<file path="src/rtl/decoder_3to8_strobe.sv">
// Queued 3-to-8 one-hot strobe decoder: codes enter a small FIFO and are replayed
// as a one-hot pulse held PULSE_LEN cycles, followed by GAP_LEN forced idle cycles.
module decoder_3to8_strobe #(
  parameter int DEPTH     = 4,
  parameter int PULSE_LEN = 3,
  parameter int GAP_LEN   = 1
) (
  input  logic                     clk,
  input  logic                     rst_n,
  input  logic                     in_valid,
  output logic                     in_ready,
  input  logic [2:0]               in_code,
  input  logic                     en,
  output logic [7:0]               out,
  output logic                     out_valid,
  output logic                     busy,
  output logic [$clog2(DEPTH):0]   level
);

  localparam int PTR_W   = $clog2(DEPTH);
  localparam int LVL_W   = PTR_W + 1;
  localparam int PG_MAX  = (PULSE_LEN > GAP_LEN) ? PULSE_LEN : GAP_LEN;
  localparam int CNT_MAX = (PG_MAX > 2) ? PG_MAX : 2;
  localparam int CNT_W   = $clog2(CNT_MAX);

  localparam logic [CNT_W-1:0] PULSE_LD = CNT_W'(PULSE_LEN - 1);
  localparam logic [CNT_W-1:0] GAP_LD   = (GAP_LEN > 0) ? CNT_W'(GAP_LEN - 1) : '0;
  localparam logic [LVL_W-1:0] FULL_LVL = LVL_W'(DEPTH);

  typedef enum logic [1:0] {
    IDLE  = 2'd0,
    DRIVE = 2'd1,
    GAP   = 2'd2
  } state_t;

  function automatic logic [7:0] decode(input logic [2:0] code);
    decode = 8'b1 << code;
  endfunction

  logic [2:0]       mem_q [DEPTH];
  logic [PTR_W-1:0] wr_ptr_q, rd_ptr_q;
  logic [LVL_W-1:0] level_q;
  logic             full, empty, push, pop;

  state_t           state_q, state_d;
  logic [CNT_W-1:0] cnt_q, cnt_d;
  logic [7:0]       out_q, out_d;
  logic [2:0]       head;

  assign full  = (level_q == FULL_LVL);
  assign empty = (level_q == '0);
  assign push  = in_valid && !full;
  assign head  = mem_q[rd_ptr_q];

  // Storage carries data only, so it is left out of the reset domain.
  always_ff @(posedge clk) begin
    if (push) begin
      mem_q[wr_ptr_q] <= in_code;
    end
  end

  always_ff @(posedge clk or negedge rst_n) begin
    if (!rst_n) begin
      wr_ptr_q <= '0;
      rd_ptr_q <= '0;
      level_q  <= '0;
    end else begin
      if (push) begin
        wr_ptr_q <= wr_ptr_q + 1'b1;
      end
      if (pop) begin
        rd_ptr_q <= rd_ptr_q + 1'b1;
      end
      case ({push, pop})
        2'b10:   level_q <= level_q + 1'b1;
        2'b01:   level_q <= level_q - 1'b1;
        default: level_q <= level_q;
      endcase
    end
  end

  always_ff @(posedge clk or negedge rst_n) begin
    if (!rst_n) begin
      state_q <= IDLE;
      cnt_q   <= '0;
      out_q   <= '0;
    end else begin
      state_q <= state_d;
      cnt_q   <= cnt_d;
      out_q   <= out_d;
    end
  end

  // en is only consulted at the points where a new code could be popped.
  always_comb begin
    state_d = state_q;
    cnt_d   = cnt_q;
    out_d   = out_q;
    pop     = 1'b0;
    case (state_q)
      IDLE: begin
        out_d = '0;
        if (!empty && en) begin
          pop     = 1'b1;
          out_d   = decode(head);
          cnt_d   = PULSE_LD;
          state_d = DRIVE;
        end
      end
      DRIVE: begin
        if (cnt_q != '0) begin
          cnt_d = cnt_q - 1'b1;
        end else if (GAP_LEN > 0) begin
          out_d   = '0;
          cnt_d   = GAP_LD;
          state_d = GAP;
        end else if (!empty && en) begin
          pop     = 1'b1;
          out_d   = decode(head);
          cnt_d   = PULSE_LD;
          state_d = DRIVE;
        end else begin
          out_d   = '0;
          state_d = IDLE;
        end
      end
      GAP: begin
        out_d = '0;
        if (cnt_q != '0) begin
          cnt_d = cnt_q - 1'b1;
        end else begin
          state_d = IDLE;
        end
      end
      default: begin
        out_d   = '0;
        cnt_d   = '0;
        state_d = IDLE;
      end
    endcase
  end

  assign in_ready  = !full;
  assign out       = out_q;
  assign out_valid = |out_q;
  assign busy      = (state_q != IDLE) || !empty;
  assign level     = level_q;

  a_onehot : assert property (@(posedge clk) disable iff (!rst_n) $onehot0(out_q));
  a_level  : assert property (@(posedge clk) disable iff (!rst_n) level_q <= FULL_LVL);

endmodule
</file>
<file path="config.mk">
export PLATFORM = ihp-sg13g2
export DESIGN_NAME = decoder_3to8_strobe
export DESIGN_NICKNAME = d
export VERILOG_FILES = /design/src/rtl/decoder_3to8_strobe.sv
export SDC_FILE = /design/constraint.sdc
export NUM_CORES = 1
export LEC_CHECK = 0
export BUFFER_PORTS_ARGS = -buffer_cell sg13g2_buf_2
export CAP_MARGIN = 15
export CORE_MARGIN = 18
export CORE_UTILIZATION = 60
export CTS_CLUSTER_SIZE = 6
export DETAILED_ROUTE_END_ITERATION = 8
export GPL_TIMING_DRIVEN = 0
export PLACE_DENSITY = 0.85
export SLEW_MARGIN = 20
export SYNTH_ARGS = -nofsm -noshare
export SYNTH_HDL_FRONTEND = slang
export SYNTH_SLANG_ARGS = --single-unit
</file>
<file path="constraint.sdc">
create_clock -name clk -period 1.93 [get_ports clk]
set_clock_uncertainty 0.1 [all_clocks]
set_input_delay 0 -clock clk [delete_from_list [all_inputs] [get_ports clk]]
set_output_delay 0 -clock clk [all_outputs]
set_load 0.005 [all_outputs]
</file>
<file path="ihp-sg13g2_excerpts/config.mk">
# From ihp-sg13g2/config.mk (excerpt)
# A value set with ?= is a default, which the design's own settings replace.
export DONT_USE_CELLS += \
sg13g2_lgcp_1 \
sg13g2_sighold \
sg13g2_slgcp_1 \
sg13g2_dfrbp_2
export CORE_MARGIN ?= 17.5
export PLACE_DENSITY ?= 0.65
export MIN_ROUTING_LAYER    ?= Metal2
export MAX_ROUTING_LAYER    ?= Metal5
</file>
<file path="ihp-sg13g2_excerpts/tech.lef">
# From ihp-sg13g2/lef/sg13g2_tech.lef (excerpt)
LAYER Metal2
  TYPE ROUTING ;
  DIRECTION VERTICAL ;
  PITCH 0.48 ;
  WIDTH 0.20 ;
END Metal2
LAYER Metal3
  TYPE ROUTING ;
  DIRECTION HORIZONTAL ;
  PITCH 0.42 ;
  WIDTH 0.20 ;
END Metal3
LAYER Metal4
  TYPE ROUTING ;
  DIRECTION VERTICAL ;
  PITCH 0.48 ;
  WIDTH 0.20 ;
END Metal4
LAYER Metal5
  TYPE ROUTING ;
  DIRECTION HORIZONTAL ;
  PITCH 0.42 ;
  WIDTH 0.20 ;
END Metal5
# From ihp-sg13g2/lef/sg13g2_stdcell.lef (excerpt)
SITE CoreSite
  CLASS CORE ;
  SIZE 0.48 BY 3.78 ;
END CoreSite
</file>
<file path="ihp-sg13g2_excerpts/setRC.tcl">
# From ihp-sg13g2/setRC.tcl (excerpt)
# Resistance in kohm and capacitance in pF, per um of wire. Final timing uses extracted values instead.
set_layer_rc -layer Metal2 -resistance 2.53519E-03 -capacitance 1.69121E-04
set_layer_rc -layer Metal3 -resistance 1.54329E-03 -capacitance 1.82832E-04
set_layer_rc -layer Metal4 -resistance 6.31424E-04 -capacitance 1.66454E-04
set_layer_rc -layer Metal5 -resistance 6.84051E-04 -capacitance 8.57431E-05
set_wire_rc -signal -resistance 2.07259E-03 -capacitance 1.73072E-04
set_wire_rc -clock -resistance 2.48603E-03 -capacitance 1.44812E-04
</file>
<file path="ihp-sg13g2_excerpts/cells.lib">
/* Parts of the Liberty data used for synthesis and timing (excerpt, values as in the source). It
   holds, for a selection of cell families, the type with the most instances after synthesis (run
   1). Some cells of the worst setup path after synthesis (run 1) are included. Delay tables are
   given for some arcs of that path, cut to the rows and columns near its slews and loads. Where
   several tables fit an arc's edges, the slowest sets its delay; tables that set no delay on this
   path are left out. Other cells, attributes and tables are omitted. */
/* ihp-sg13g2/lib/sg13g2_stdcell_typ_1p20V_25C.lib */
library (sg13g2_stdcell_typ_1p20V_25C) {
  delay_model : table_lookup;
  capacitive_load_unit (1,pf);
  leakage_power_unit : "1pW";
  time_unit : "1ns";
  voltage_unit : "1V";
  nom_temperature : 25;
  nom_voltage : 1.2;
  operating_conditions (sg13g2_stdcell_typ_1p20V_25C) {
    process : 1;
    temperature : 25;
    voltage : 1.2;
  }
  lu_table_template (TIMING_DELAY_7x7ds1) {
    variable_1 : input_net_transition;
    variable_2 : total_output_net_capacitance;
  }
  cell (sg13g2_a21oi_2) {
    area : 14.5152;
    pin (Y) {
      direction : "output";
      function : "!((A1*A2)+B1)";
      max_capacitance : 0.6;
      timing () {
        related_pin : "A2";
        timing_sense : negative_unate;
        timing_type : combinational;
        cell_rise (TIMING_DELAY_7x7ds1) {
          index_1 ("0.0186, 0.0966");
          index_2 ("0.001, 0.0468, 0.078");
          values ( \
            "0.0509954, 0.185723, 0.276053", \
            "0.0785486, 0.218856, 0.309313" \
          );
        }
      }
    }
    pin (A1) {
      direction : "input";
      capacitance : 0.00581304;
    }
    pin (A2) {
      direction : "input";
      capacitance : 0.00608028;
    }
    pin (B1) {
      direction : "input";
      capacitance : 0.00564011;
    }
  }
  cell (sg13g2_and3_2) {
    area : 12.7008;
    pin (X) {
      direction : "output";
      function : "(A*B*C)";
      max_capacitance : 0.6;
      timing () {
        related_pin : "C";
        timing_sense : positive_unate;
        timing_type : combinational;
        cell_rise (TIMING_DELAY_7x7ds1) {
          index_1 ("0.0966, 0.174, 0.3294");
          index_2 ("0.001, 0.0468");
          values ( \
            "0.155033, 0.24422", \
            "0.177916, 0.268346", \
            "0.214039, 0.307874" \
          );
        }
      }
    }
    pin (A) {
      direction : "input";
      capacitance : 0.00255446;
    }
    pin (B) {
      direction : "input";
      capacitance : 0.00252396;
    }
    pin (C) {
      direction : "input";
      capacitance : 0.00252784;
    }
  }
  cell (sg13g2_buf_16) {
    area : 45.36;
    pin (X) {
      direction : "output";
      function : "A";
      max_capacitance : 4.8;
      timing () {
        related_pin : "A";
        timing_sense : positive_unate;
        timing_type : combinational;
        cell_rise (TIMING_DELAY_7x7ds1) {
          index_1 ("0.0966, 0.174, 0.3294");
          index_2 ("0.001, 0.3744, 0.624");
          values ( \
            "0.09361, 0.168776, 0.212744", \
            "0.118026, 0.195208, 0.238981", \
            "0.153532, 0.234971, 0.278392" \
          );
        }
      }
    }
    pin (A) {
      direction : "input";
      capacitance : 0.0170499;
    }
  }
  cell (sg13g2_dfrbpq_1) {
    area : 48.9888;
    cell_leakage_power : 510.516;
    pin (Q) {
      direction : "output";
      function : "IQ";
      max_capacitance : 0.3;
      timing () {
        related_pin : "CLK";
        timing_sense : non_unate;
        timing_type : rising_edge;
        cell_rise (TIMING_DELAY_7x7ds1) {
          index_1 ("0.0186, 0.0966");
          index_2 ("0.001, 0.0234, 0.039");
          values ( \
            "0.156312, 0.221556, 0.264872", \
            "0.193883, 0.259702, 0.303134" \
          );
        }
      }
    }
    pin (CLK) {
      direction : "input";
      capacitance : 0.00276968;
    }
    pin (D) {
      direction : "input";
      capacitance : 0.00141962;
    }
    pin (RESET_B) {
      direction : "input";
      capacitance : 0.00508666;
    }
    ff (IQ,IQN) {
      clear : "RESET_B'";
      clocked_on : "CLK";
      next_state : "D";
    }
  }
  cell (sg13g2_mux2_1) {
    area : 18.144;
    cell_leakage_power : 246.339;
    pin (X) {
      direction : "output";
      function : "(!S*A0)+(S*A1)";
      max_capacitance : 0.3;
      timing () {
        related_pin : "S";
        timing_sense : negative_unate;
        timing_type : combinational;
        when : "(A0 * !A1)";
        cell_fall (TIMING_DELAY_7x7ds1) {
          index_1 ("0.0186, 0.0966");
          index_2 ("0.001, 0.0234");
          values ( \
            "0.138607, 0.204684", \
            "0.171992, 0.237997" \
          );
        }
      }
    }
    pin (A0) {
      direction : "input";
      capacitance : 0.00278055;
    }
    pin (A1) {
      direction : "input";
      capacitance : 0.00288461;
    }
    pin (S) {
      direction : "input";
      capacitance : 0.00505031;
    }
  }
  cell (sg13g2_nand2_1) {
    area : 7.2576;
    cell_leakage_power : 81.2456;
    pin (Y) {
      direction : "output";
      function : "!(A*B)";
      max_capacitance : 0.3;
    }
    pin (A) {
      direction : "input";
      capacitance : 0.00288593;
    }
    pin (B) {
      direction : "input";
      capacitance : 0.00297812;
    }
  }
  cell (sg13g2_nor2_2) {
    area : 10.8864;
    pin (Y) {
      direction : "output";
      function : "!(A+B)";
      max_capacitance : 0.3;
      timing () {
        related_pin : "A";
        timing_sense : negative_unate;
        timing_type : combinational;
        cell_fall (TIMING_DELAY_7x7ds1) {
          index_1 ("0.0186, 0.0966");
          index_2 ("0.001, 0.0234");
          values ( \
            "0.0236448, 0.0508169", \
            "0.0488899, 0.091966" \
          );
        }
      }
    }
    pin (A) {
      direction : "input";
      capacitance : 0.00580332;
    }
    pin (B) {
      direction : "input";
      capacitance : 0.00560432;
    }
  }
  cell (sg13g2_o21ai_1) {
    area : 9.072;
    cell_leakage_power : 126.64;
    pin (Y) {
      direction : "output";
      function : "!((A1+A2)*B1)";
      max_capacitance : 0.3;
    }
    pin (A1) {
      direction : "input";
      capacitance : 0.00337155;
    }
    pin (A2) {
      direction : "input";
      capacitance : 0.0033406;
    }
    pin (B1) {
      direction : "input";
      capacitance : 0.00320963;
    }
  }
  cell (sg13g2_xnor2_1) {
    area : 14.5152;
    cell_leakage_power : 194.767;
    pin (Y) {
      direction : "output";
      function : "!(A^B)";
      max_capacitance : 0.3;
    }
    pin (A) {
      direction : "input";
      capacitance : 0.00562179;
    }
    pin (B) {
      direction : "input";
      capacitance : 0.00508831;
    }
  }
}
</file>
* Yosys cells after proc, flatten, opt, wreduce, memory -nomap -nowiden
Memory sizes are Yosys's and may differ from the RTL's.
Cells that the tools add are included.
** Word-level totals
- Register bits :: 19
- Bits in latches :: 0
- Bits in writable memories :: 12
- Bits in read-only memories :: 0
- Bits of input ports :: 7
- Word-level logic and storage cells :: 51
- Memories :: 1
** Operators by class
- Add/subtract/negate cells :: 5
- $mul :: 0
- Divide/modulo/power cells :: 0
- Order comparisons :: 0
- Eq/ne operators :: 9
- Shift operators :: 1
- Muxes and demuxes :: 16
- Bitwise gates (word level) :: 0
- Reduce and logical (&&, ||, !) cells :: 13
** Memory list
- mem_q :: depth 4, bits a word 3, read ports 1, clocked after Yosys merged registers in 0, write ports 1, line 40 : logic [2:0] mem_q [DEPTH];
** Operator list (number)
- $mux 8 :: 2
- $pmux 8 s2 :: 1
- $mux 2 :: 6
- $pmux 2 s3 :: 2
- $ne 2x2->1 const B :: 4
- $reduce_or 8->1 :: 1
- $shl 1x3->8 const A :: 1
- $pmux 3 s2 :: 1
- $reduce_bool 2->1 :: 3
- $add 2x1->2 const B :: 2
- $eq 2x1->1 const B :: 2
- $eq 2x2->1 const B :: 2
- $mux 1 :: 4
- $add 3x1->3 const B :: 1
- $eq 3x3->1 const B :: 1
- $logic_not 3->1 :: 1
- $reduce_and 3->1 :: 1
- $sub 3x1->3 const B :: 1
- $logic_and 1x1->1 :: 2
- $logic_not 1->1 :: 2
- $logic_not 2->1 :: 1
- $reduce_and 2->1 :: 1
- $sub 2x1->2 const B :: 1
- $logic_or 1x1->1 :: 1

* Longest topological paths before layout
Gate-level depths: netlist (run 1).
- Word-level depth :: 7
- Mapped depth :: 5
- Mapped depth without buffers :: 4

* Least setup slack after synthesis (run 1)
No wires, ideal clock.
- Kind :: register to register
- Start point :: reg level_q[0], in the netlist level[0]
- End point :: mem mem_q[1][0]
- Arrival time :: 0.832 ns
- Data required time :: 1.708 ns
- Slack :: 0.877 ns
- Stages on the path, launching flop included :: 6
- Period minus slack after synthesis :: 1.053 ns
- Cells stage by stage :: dfrbpq_1 -> buf_16 -> nor2_2 -> a21oi_2 -> and3_2 -> mux2_1
** Between the ends
- Cells in the longest elaborated chain, start to end :: 5
** Ends and longest elaborated chain
- from (decl) :: line 42 : logic [LVL_W-1:0] level_q;
- from (signal assigned) :: line 75 : 2'b10: level_q <= level_q + 1'b1;
- from (signal assigned) :: line 76 : 2'b01: level_q <= level_q - 1'b1;
- from (signal assigned) :: line 77 : default: level_q <= level_q;
- $eq 3x3->1 :: line 50 : assign full = (level_q == FULL_LVL);
- $logic_not 1->1 :: line 52 : assign push = in_valid && !full;
- $logic_and 1x1->1 :: line 52
- $mux 1 :: line 57 : if (push) begin
- $mux 1 (implied by the code) :: line 58 : mem_q[wr_ptr_q] <= in_code;
- to (decl) :: line 40
Every way passes these cells.

* Worst setup path in the final report (run 1)
- Start point :: reg level_q[0], in the netlist level[0]
- End point :: reg level_q[0], in the netlist level[0]
** Between the ends
- Cells in the longest elaborated chain, start to end :: 7
- Elaborated cells on any way between the ends :: 14
** Ends and longest elaborated chain
- $logic_not 3->1 :: line 51 : assign empty = (level_q == '0);
- $logic_not 1->1 :: line 103 : if (!empty && en) begin
- $logic_and 1x1->1 :: line 103
- $mux 1 :: line 103
- $mux 1 :: line 100 : case (state_q)
- $eq 2x1->1 / $eq 2x2->1 (equally long branches) :: line 74 : case ({push, pop})
- $pmux 3 s2 / $reduce_bool 2->1 (equally long branches)
Several ways; a longest one is shown, not always the timed one.
A chain may end at the register's enable or synchronous reset.

* The excerpt's cells in the synthesized netlist (run 1)
** Cells by type
- dfrbpq_1 :: number 31, total area 1518.7 um^2
- mux2_1 :: number 15, total area 272.2 um^2
- nand2_1 :: number 13, total area 94.3 um^2
- o21ai_1 :: number 12, total area 108.9 um^2
- xnor2_1 :: number 4, total area 58.1 um^2
- and3_2 :: number 2, total area 25.4 um^2
- buf_16 :: number 1, total area 45.4 um^2
- a21oi_2 :: number 1, total area 14.5 um^2
- nor2_2 :: number 1, total area 10.9 um^2
- other types (23) :: number 44, total area 517.1 um^2
- all cells :: number 124, total area 2665.3 um^2

* Slew, load and delay along the worst setup path after synthesis (run 1)
No wires, ideal clock.
** Launch
- Kind :: register to register
- Launch clock arrival :: 0.0000 ns
** Arcs
- dfrbpq_1 :: timing arc CLK->Q, edges rise->rise, slew at the input 0.0000 ns, fanout 2, load capacitance 0.0223 pF, arc delay 0.2094 ns, output arrival 0.2094 ns
- buf_16 :: timing arc A->X, edges rise->rise, slew at the input 0.0990 ns, fanout 8, load capacitance 0.0336 pF, arc delay 0.1010 ns, output arrival 0.3103 ns
- nor2_2 :: timing arc A->Y, edges rise->fall, slew at the input 0.0260 ns, fanout 2, load capacitance 0.0088 pF, arc delay 0.0361 ns, output arrival 0.3464 ns
- a21oi_2 :: timing arc A2->Y, edges fall->rise, slew at the input 0.0413 ns, fanout 7, load capacitance 0.0247 pF, arc delay 0.1295 ns, output arrival 0.4759 ns
- and3_2 :: timing arc C->X, edges rise->rise, slew at the input 0.1277 ns, fanout 4, load capacitance 0.0178 pF, arc delay 0.1970 ns, output arrival 0.6730 ns
- mux2_1 :: timing arc S->X, edges rise->fall, slew at the input 0.0628 ns, fanout 1, load capacitance 0.0014 pF, arc delay 0.1588 ns, output arrival 0.8318 ns
** End of the path
- Arrival time :: 0.8318 ns
- Data required time :: 1.7084 ns
- Slack :: 0.8766 ns

==> summary.md, run 1 <==
| Metric | Value |
|---|---|
| Status | finished, final reports clean |
| Setup Buffers After CTS | 0 |
| Vias in the first global route | 1096 |
| Metal2 Routed Length | 2380 um |
| CTS H-tree depth | 3 |
| Hold Fails Final Rpt | 0 |
| Drt first-iter violations | 58 |
| CP max-delay cell | nor3_2 |
| Critical path arrival | 1.18 ns |
| Ant diodes | 0 |
| Wire per inst | 23.7 um |
| Leading area contributor after synthesis | dfrbpq_1 |
| Startpoint Class | flip-flop |
| Root Buffer | buf_2 |
| DIE AREA | 0.0105 mm^2 |
| Fmax achieved | 854 MHz |
| Synthesis-to-finish area growth | 17.2% |
| Fin. max-slew vios | 0 |
| Yosys warns | 1 |
| Commonest non-fill, non-tap cell in the layout | dfrbpq_1 |
| Setup crit end kind | flip-flop |
| Input/output buffers | 20 |
| Post-Layout Inst Area | 0.00312 mm^2 |
| Leak pwr | 91.8 nW |
| Top cells by area, synth | dfrbpq_1 (57%), mux2_1 (10%), mux4_1 (4.3%) |
| Sink Count | 31 |
| Hold-fix buffers, CTS | 5 |
| Post-synthesis sequential area ratio | 57.0% |
| CTS tree | built |
| Period utilization | 60.7% |
| Nets@finish | 182 |
| Slowest stage delay, CP | 0.29 ns |
| Fraction of layout cells with a size suffix above 1 | 23.6% |
| Routed Antenna Nets | 0 |
| Final Util | 73.4% |
| Via-to-Cell Ratio | 6.18 |
| Io pins | 21 |
| Final setup viols | 0 |
| Cell variety after synth | 32 |
| CTS Buffer Depth | 2 |
| Routed wl Metal4 | 152 um |
| Via count | 1075 |
| Worst-case vdd ir drop | 7.47 mV |
| DRC | 0 |
| First-pass GRT wire length | 6710 um |
| Hold_ws | 0.0158 ns |
| Worst Setup Path Type | flip-flop to flip-flop |
| Max-Cap Viols | 0 |
| Worst hold path class | input port to async pin |
| Slew @ Worst Pin | 0.323 ns |
| Synth Instances | 124 |
| Clock latency on the worst-skew pair | 0.24 ns |
| Final min period | 1.17 ns |
| Routed wl Metal3 | 1600 um |
| Die H | 103 um |
| Critical path, cell by cell | buf_16, nor3_2, nor3_2, xnor2_1, xnor2_1 |
| Commonest non-fill, non-tap cells in the layout | dfrbpq_1 (31), buf_2 (30), mux2_1 (15) |
| Area after DPL | 0.00296 mm^2 |
| CTS clk-pin slew, worst paths | 0.05 ns |
| RePlAce Congestion | 0.493 |
| Crit path max fanout | 8 |
| Inserted Clock Buffers | 9 |
| Syn Std Cell Area | 0.00267 mm^2 |
| Initial cell density of the core | 62.6% |
| Post-DP HPWL | 3150 um |
| DRT Pass-1 Iters | 4 |
| CP Data Required Time | 1.93 ns |
| Unrepaired setup endpoints after global routing | no |
| Initial antenna violation count | 0 |
| GRT Total Usage | 5.90% |
| Setup TNS | 0 ns |
| Synthesized flop and latch total | 31 |
| Tap cells | 0 |
| Die X | 103 um |
| Core outline area | 0.00426 mm^2 |
| Pins over their fanout limit | 0 |
| Syn avg cell area | 21.5 um^2 |
| Top cell type's share of synthesized area | 57.0% |
| # resized after CTS | 0 |
| Cell area power density | 769 mW/mm^2 |
| Top Layer Used | Metal4 |
| Slew HR | 87.1% |
| WL final | 4130 um |
| Total global routing overflow | 0 |
| Largest net degree at the start of global routing | 9 |
| Row cnt | 17 |
[state kept, by name, summed over array words and instances, names as in the netlist]
name,count
cnt_q,2
out,8
mem_q,12
wr_ptr_q,2
state_q,2
rd_ptr_q,2
level,3
[cell usage after synthesis (all sizes together)]
master	n
nor2	5
nand2	14
or2	4
and3	3
nand2b	4
nor4	2
nor3	3
a21o	1
a22oi	1
o21ai	12
buf	2
xnor2	4
tiehi	1
nand3	2
nand3b	1
a21oi	5
inv	4
mux4	3
and4	1
dfrbpq	31
xor2	1
nor2b	5
mux2	15
[critical path: cells and delay by family, from the launching register on]
family	cells	cell delay (ns)
xor gates and xnor gates	2	0.28
DFF	1	0.23
and+or+nand+nor	2	0.34
buffers and inverters	1	0.10
[cell families after synthesis]
kind of cell	count (synthesis)	synth area share (%)
other cells	1	0.272
mux	18	14.5
compound gates	19	6.87
simple gates	44	15.7
buf+inv	6	2.93
flops	31	57.0
xor+xnor	5	2.72
[final timing paths]
| check | startpoint | to | slack (ns) | cells after the start |
|---|---|---|---|---|
| worst max-delay path | level[0]$_DFFE_PN0P_ | level[0]$_DFFE_PN0P_ | 0.76 | 5 |
| worst min-delay path | rst_n | wr_ptr_q[1]$_DFFE_PN0P_ | 0.02 | 2 |
| worst max register to register | level[0]$_DFFE_PN0P_ | level[0]$_DFFE_PN0P_ | 0.76 | 5 |
| worst min register to register | out[1]$_DFFE_PN0P_ | out[1]$_DFFE_PN0P_ | 0.20 | 2 |
| max in group asynchronous | rst_n | out[5]$_DFFE_PN0P_ | 1.14 | 4 |
| min in group clk | out[1]$_DFFE_PN0P_ | out[1]$_DFFE_PN0P_ | 0.20 | 2 |
[where the power goes]
group | internal [mW] | switching [mW] | total, mW
combinational | 0.461 | 0.326 | 0.787
clock | 0.0928 | 0.141 | 0.234
sequential | 1.25 | 0.134 | 1.38
[routing by layer]
layer	global-route usage, %	vias to the layer above
Metal5	0	-
Metal4	0.606	0
Metal3	7.71	27
Metal2	16.6	500
Metal1	-	548
[metrics by stage]
| step | cells | setup WS (ns) | power [mW] |
|---|---|---|---|
| floorplan | 135 | 0.877 | 1.95 |
| global placement | 155 | 0.796 | 2.13 |
| detailed placement | 159 | 0.768 | 2.18 |
| CTS | 174 | 0.742 | 2.41 |
| global route | 174 | 0.675 | 2.53 |
| finish | 174 | 0.759 | 2.40 |
[cell type report]
class | instances | area (um^2)
plain buffers | 2 | 54.4
clock buffers | 9 | 81.6
clock inverters | 1 | 5.44
fillers | 182 | 1130
inverters | 4 | 23.6
multi-input cells | 86 | 1060
flip-flops and latches | 31 | 1520
tie cells | 12 | 87.1
repair buffers | 29 | 292
No activity file was read; power rests on OpenSTA's default activity.
==> run 2: changes to the inputs <==
--- a/config.mk
+++ b/config.mk
@@ -8,11 +8,11 @@
 export BUFFER_PORTS_ARGS = -buffer_cell sg13g2_buf_2
 export CAP_MARGIN = 15
 export CORE_MARGIN = 18
-export CORE_UTILIZATION = 60
+export CORE_UTILIZATION = 56
 export CTS_CLUSTER_SIZE = 6
 export DETAILED_ROUTE_END_ITERATION = 8
 export GPL_TIMING_DRIVEN = 0
-export PLACE_DENSITY = 0.85
+export PLACE_DENSITY = 0.8
 export SLEW_MARGIN = 20
 export SYNTH_ARGS = -nofsm -noshare
 export SYNTH_HDL_FRONTEND = slang
==> constraint.sdc (replaced) <==
create_clock -name clk -period 1.22 [get_ports clk]
set_clock_uncertainty 0.1 [all_clocks]
set_input_delay 0 -clock clk [delete_from_list [all_inputs] [get_ports clk]]
set_output_delay 0 -clock clk [all_outputs]
set_load 0.005 [all_outputs]
==> run 2 against run 1 <==
  * Sequential power is 59% higher
  * Clock power is 55% higher
  * Count of clock-buffer cells in the layout stayed put
  * Die area is 4.6% higher
==> summary.md, run 2 (synthesis gave the netlist of run 1 again) <==
| Metric | Value |
|---|---|
| CTS Buffer Depth | 2 |
| Routed Antenna Nets | 0 |
| Via count | 1014 |
| First-pass GRT wire length | 6390 um |
| Commonest non-fill, non-tap cells in the layout | dfrbpq_1 (31), buf_2 (30), mux2_1 (15) |
| Drt first-iter violations | 33 |
| Io pins | 21 |
| Synthesis-to-finish area growth | 19.2% |
| Die X | 105 um |
| Worst hold path class | input port to async pin |
| Final setup viols | 0 |
| Status | finished, final reports clean |
| Critical path arrival | 1.16 ns |
| Clock latency on the worst-skew pair | 0.22 ns |
| Ant diodes | 0 |
| Initial antenna violation count | 0 |
| Area after DPL | 0.00296 mm^2 |
| Fin. max-slew vios | 0 |
| Routed wl Metal4 | 35 um |
| Post-DP HPWL | 3050 um |
| Setup crit end kind | flip-flop |
| Worst Setup Path Type | flip-flop to flip-flop |
| Psw | 941 uW |
| R2R Setup Slk | 0.07 ns |
| Sink Count | 31 |
| Post-Layout Inst Area | 0.00318 mm^2 |
| Metal2 Routed Length | 2480 um |
| CTS clk-pin slew, worst paths | 0.05 ns |
| Startpoint Class | flip-flop |
| Fmax achieved | 869 MHz |
| Hold Fails Final Rpt | 0 |
| Sw frac | 24.6% |
| Row cnt | 18 |
| Largest Register | mem_q |
| Tap cells | 0 |
| Inserted Clock Buffers | 9 |
| Capturing point of the worst reg2reg path | mem_q[1][0]$_DFFE_PP_ |
| RePlAce Congestion | 0.454 |
| Core outline area | 0.00467 mm^2 |
| Initial cell density of the core | 57.1% |
| Final min period | 1.15 ns |
| Routed wl Metal3 | 1580 um |
| Slew @ Worst Pin | 0.235 ns |
| Root Buffer | buf_2 |
| Sequential Power Share | 57.1% |
| Nets@finish | 185 |
| Cell area power density | 1210 mW/mm^2 |
| DIE AREA | 0.0110 mm^2 |
| CTS H-tree depth | 3 |
| Worst Setup SP | level[0]$_DFFE_PN0P_ |
| CP Data Required Time | 1.23 ns |
| Worst-case vdd ir drop | 7.66 mV |
| FF-to-FF Start | level[0]$_DFFE_PN0P_ |
| Period utilization | 94.3% |
| Leak pwr | 113 nW |
| Wire per inst | 23.2 um |
| Via-to-Cell Ratio | 5.73 |
| Final Non-Filler Cells | 177 |
| Largest net degree at the start of global routing | 9 |
| Vias in the first global route | 1033 |
| Pins over their fanout limit | 0 |
| Input/output buffers | 20 |
| Total global routing overflow | 0 |
| # resized after CTS | 0 |
| CP endpoint | mem_q[1][0]$_DFFE_PP_ |
| Slew HR | 90.6% |
| Crit path max fanout | 8 |
| Commonest non-fill, non-tap cell in the layout | dfrbpq_1 |
| Die H | 105 um |
| Setup TNS | 0 ns |
| Logic pwr share | 33.4% |
| Unrepaired setup endpoints after global routing | no |
| Cells after DPL | 159 |
| GRT Total Usage | 5.44% |
| CTS tree | built |
| DRT Pass-1 Iters | 4 |
| DRC | 0 |
| Fraction of layout cells with a size suffix above 1 | 24.9% |
| Max reg flops | 12 |
| Worst R2R Path Depth | 5 |
| WL final | 4100 um |
| Max-Cap Viols | 0 |
| Clock share of power | 9.5% |
| P_int | 2.89 mW |
## run 2: stage by stage
| stage | total power, mW | util (%) | hold WS, ns | setup slack [ns] |
|---|---|---|---|---|
| final | 3.83 | 68.0 | 0.0741 | 0.0692 |
| after global routing | 4.04 | 68.0 | 0.0890 | 0.0245 |
| after CTS | 3.80 | 66.9 | 0.0917 | 0.0476 |
| after detailed placement | 3.43 | 63.3 | 0.120 | 0.0662 |
| after global placement | 3.37 | 62.7 | 0.114 | 0.0888 |
| after floorplan | 3.08 | - | -0.00299 | 0.167 |
## run 2: layout make-up
class | instances | area, um^2
tie cells | 12 | 87.1
flip-flops and latches | 31 | 1520
clock inverters | 1 | 5.44
fillers | 230 | 1490
inverters | 4 | 23.6
repair buffers | 32 | 345
clock buffers | 9 | 81.6
multi-input cells | 86 | 1060
plain buffers | 2 | 54.4
## run 2: layer usage
| metal | GRT usage (%) | share of wire, % | up-vias |
|---|---|---|---|
| Metal5 | 0 | 0 | - |
| Metal4 | 0 | 0.85 | 0 |
| Metal3 | 7.52 | 39 | 6 |
| Metal2 | 15.3 | 61 | 454 |
| Metal1 | - | - | 554 |
## run 2: power groups by stage
stage / sequential (mW) / clock, mW / combinational [mW]
final: 2.19 / 0.362 / 1.28
after global routing: 2.22 / 0.415 / 1.40
after CTS: 2.19 / 0.370 / 1.24
after detailed placement: 2.21 / 0 / 1.22
after global placement: 2.19 / 0 / 1.18
after floorplan: 2.15 / 0 / 0.934
## run 2: repair_timing
action / CTS / global route
endpoints found under the setup margin: 0 / 5
setup buffers: 0 / 3
hold endpoints to repair: 16 / 0
hold buffers: 5 / 0
## run 2: critical path, cell delays in order, from the launching register on
cell and delay (ns):
dfrbpq_1 0.23, buf_16 0.10, nor2_2 0.04, a21oi_2 0.16
and3_2 0.23, mux2_1 0.17
## run 2: worst min path at each step
stage,startpoint,endpoint,slack (ns),cells past startpoint
after floorplan,rst_n,cnt_q[0]$_DFFE_PN0P_,-0.003,0
after global placement,in_code[0],mem_q[1][0]$_DFFE_PP_,0.11,2
after detailed placement,in_code[2],mem_q[3][2]$_DFFE_PP_,0.12,2
after CTS,rst_n,rd_ptr_q[0]$_DFFE_PN0P_,0.09,2
after global routing,rst_n,rd_ptr_q[0]$_DFFE_PN0P_,0.09,2
final,rst_n,wr_ptr_q[1]$_DFFE_PN0P_,0.07,2
==> run 3: changes to the inputs <==
==> constraint.sdc (replaced) <==
create_clock -name clk -period 1.22 [get_ports clk]
set_clock_uncertainty 0.1 [all_clocks]
set_input_delay 0.244 -clock clk [delete_from_list [all_inputs] [get_ports clk]]
set_output_delay 0.244 -clock clk [all_outputs]
set_load 0.005 [all_outputs]
==> run 3 against run 2 <==
  * Flip-flop and latch count unchanged
  * Critical path depth decreased by 1
  * Non-clock buffer count decreased by 5
  * Count of clock-buffer cells in the layout unchanged
  * Clock power about the same
  * Sequential power about the same
  * Critical path type is now flip-flop to primary output
  * Highest routed layer unchanged
==> summary.md, run 3 (synthesis gave the netlist of run 1 again) <==
| Metric | Value |
|---|---|
| Status | finished, final reports clean |
| Leak pwr | 116 nW |
| R2R Setup Slk | 0.11 ns |
| Io pins | 21 |
| CP max-delay cell | dfrbpq_2 |
| Sink Count | 31 |
| Metal2 Routed Length | 2370 um |
| Setup crit end kind | primary output |
| CTS H-tree depth | 3 |
| Nets@finish | 180 |
| Initial cell density of the core | 57.1% |
| Die H | 105 um |
| Hold Fails Final Rpt | 0 |
| Setup ws final | 0.0877 ns |
| CTS Buffer Depth | 2 |
| Unrepaired setup endpoints after global routing | no |
| Largest Register | mem_q |
| Root Buffer | buf_2 |
| Hold_sp | in_code[2] |
| Input/output buffers | 20 |
| Worst Setup SP | level[0]$_DFFE_PN0P_ |
| DRC | 0 |
| Crit path max fanout | 8 |
| Cell area power density | 1230 mW/mm^2 |
| CTS clk-pin slew, worst paths | 0.05 ns |
| Fraction of layout cells with a size suffix above 1 | 27.3% |
| First-pass GRT wire length | 6180 um |
| Max reg flops | 12 |
| Worst hold path class | input port to flip-flop |
| RePlAce Congestion | 0.454 |
| Clock latency on the worst-skew pair | 0.22 ns |
| Total chip power | 3.82 mW |
| Final Util | 66.4% |
| Via count | 994 |
| Tap cells | 0 |
| Critical path arrival | 0.79 ns |
| Max-Cap Viols | 0 |
| Die X | 105 um |
| Drt first-iter violations | 37 |
| Capturing point of the worst reg2reg path | mem_q[1][0]$_DFFE_PP_ |
| Post-DP HPWL | 3050 um |
| Final setup viols | 0 |
| Pins over their fanout limit | 0 |
| Worst R2R Path Depth | 5 |
| GRT Total Usage | 5.24% |
| Worst-case vdd ir drop | 7.67 mV |
| Slew @ Worst Pin | 0.238 ns |
| Ant diodes | 0 |
| CP Data Required Time | 0.88 ns |
| Cells after DPL | 159 |
| Commonest non-fill, non-tap cell in the layout | buf_2 |
| FF-to-FF Start | level[0]$_DFFE_PN0P_ |
| # fillers | 234 |
| Routed wl Metal3 | 1580 um |
| Core outline area | 0.00467 mm^2 |
| Total global routing overflow | 0 |
| Startpoint Class | flip-flop |
| Hold path cells | 2 |
| Slew HR | 90.5% |
| DRT Pass-1 Iters | 4 |
| Via-to-Cell Ratio | 5.78 |
| Largest net degree at the start of global routing | 9 |
| Routed wl Metal4 | 18 um |
| Synthesis-to-finish area growth | 16.3% |
| WL final | 3970 um |
| Worst Setup Path Type | flip-flop to primary output |
| Commonest non-fill, non-tap cells in the layout | buf_2 (30), dfrbpq_1 (28), mux2_1 (15) |
| DIE AREA | 0.0110 mm^2 |
| Fin. max-slew vios | 0 |
| Fmax achieved | 883 MHz |
| Row cnt | 18 |
| Pre-CTS setup slack | 0.0662 ns |
| Wire per inst | 23.1 um |
| CTS tree | built |
| Final min period | 1.13 ns |
| Vias in the first global route | 1020 |
| Setup TNS | 0 ns |
| Final Non-Filler Cells | 172 |
| Period utilization | 92.8% |
| Inserted Clock Buffers | 9 |
| Slowest stage delay, CP | 0.21 ns |
| Routed Antenna Nets | 0 |
| Top Layer Used | Metal4 |
| Critical path, cell by cell | buf_16, nor3_2, nand2_1, buf_2 |
| Initial antenna violation count | 0 |
| Hold EP | mem_q[3][2]$_DFFE_PP_ |
run 3: changes by cell type in the layout (fill, tap and decap cells not counted):
cell | before | now
dfrbpq_1 | 31 | 28
dfrbpq_2 | 0 | 3
dlygate4sd3_1 | 5 | 0
run 3: per-layer routing:
layer	GRT usage, %	vias to the layer above
Metal1	-	544
Metal2	14.4	446
Metal3	7.45	4
Metal4	0	0
Metal5	0	-
run 3: final cells by class:
| cell class | instances | area, um^2 | share of cell area, % |
|---|---|---|---|
| clock inverter | 1 | 5.44 | 0.176 |
| buffer | 2 | 54.4 | 1.76 |
| timing repair buffer | 27 | 263 | 8.48 |
| multi-input combinational | 86 | 1060 | 34.2 |
| tie | 12 | 87.1 | 2.81 |
| inverter | 4 | 23.6 | 0.761 |
| sequential | 31 | 1520 | 49.2 |
| clock buffer | 9 | 81.6 | 2.63 |
run 3: power breakdown:
group	internal (mW)	switching (mW)	total, mW
Clock	0.147	0.214	0.360
Combinational	0.758	0.509	1.27
Sequential	1.98	0.214	2.20
Total	2.89	0.936	3.82
run 3: worst max path at each step:
stage                                       end  slack [ns]
final                                      busy        0.09
after CTS                                  busy        0.03
after global routing                       busy        0.01
after floorplan           mem_q[1][0]$_DFFE_PP_        0.17
after global placement     level[0]$_DFFE_PN0P_        0.07
after detailed placement  mem_q[2][1]$_DFFE_PP_        0.07
run 3: timing repair:
action                                  CTS  global route
resized for setup                         0             3
hold buffers                              0             0
setup buffers                             0             3
endpoints found under the setup margin    0             6
run 3: worst max-delay path: cells and delay by family (launching register included):
kind | cells | cell delay [ns]
and+or+nand+nor | 2 | 0.19
buffers and inverters | 2 | 0.16
DFF | 1 | 0.21
run 3: per-stage QoR:
step	instance area (um^2)	hold slack, ns
6_report	3100	0.129
5_1_grt	3100	0.104
4_1_cts	3040	0.121
3_5_place_dp	2960	0.190
3_3_place_gp	2930	0.186
2_1_floorplan	2750	0.180
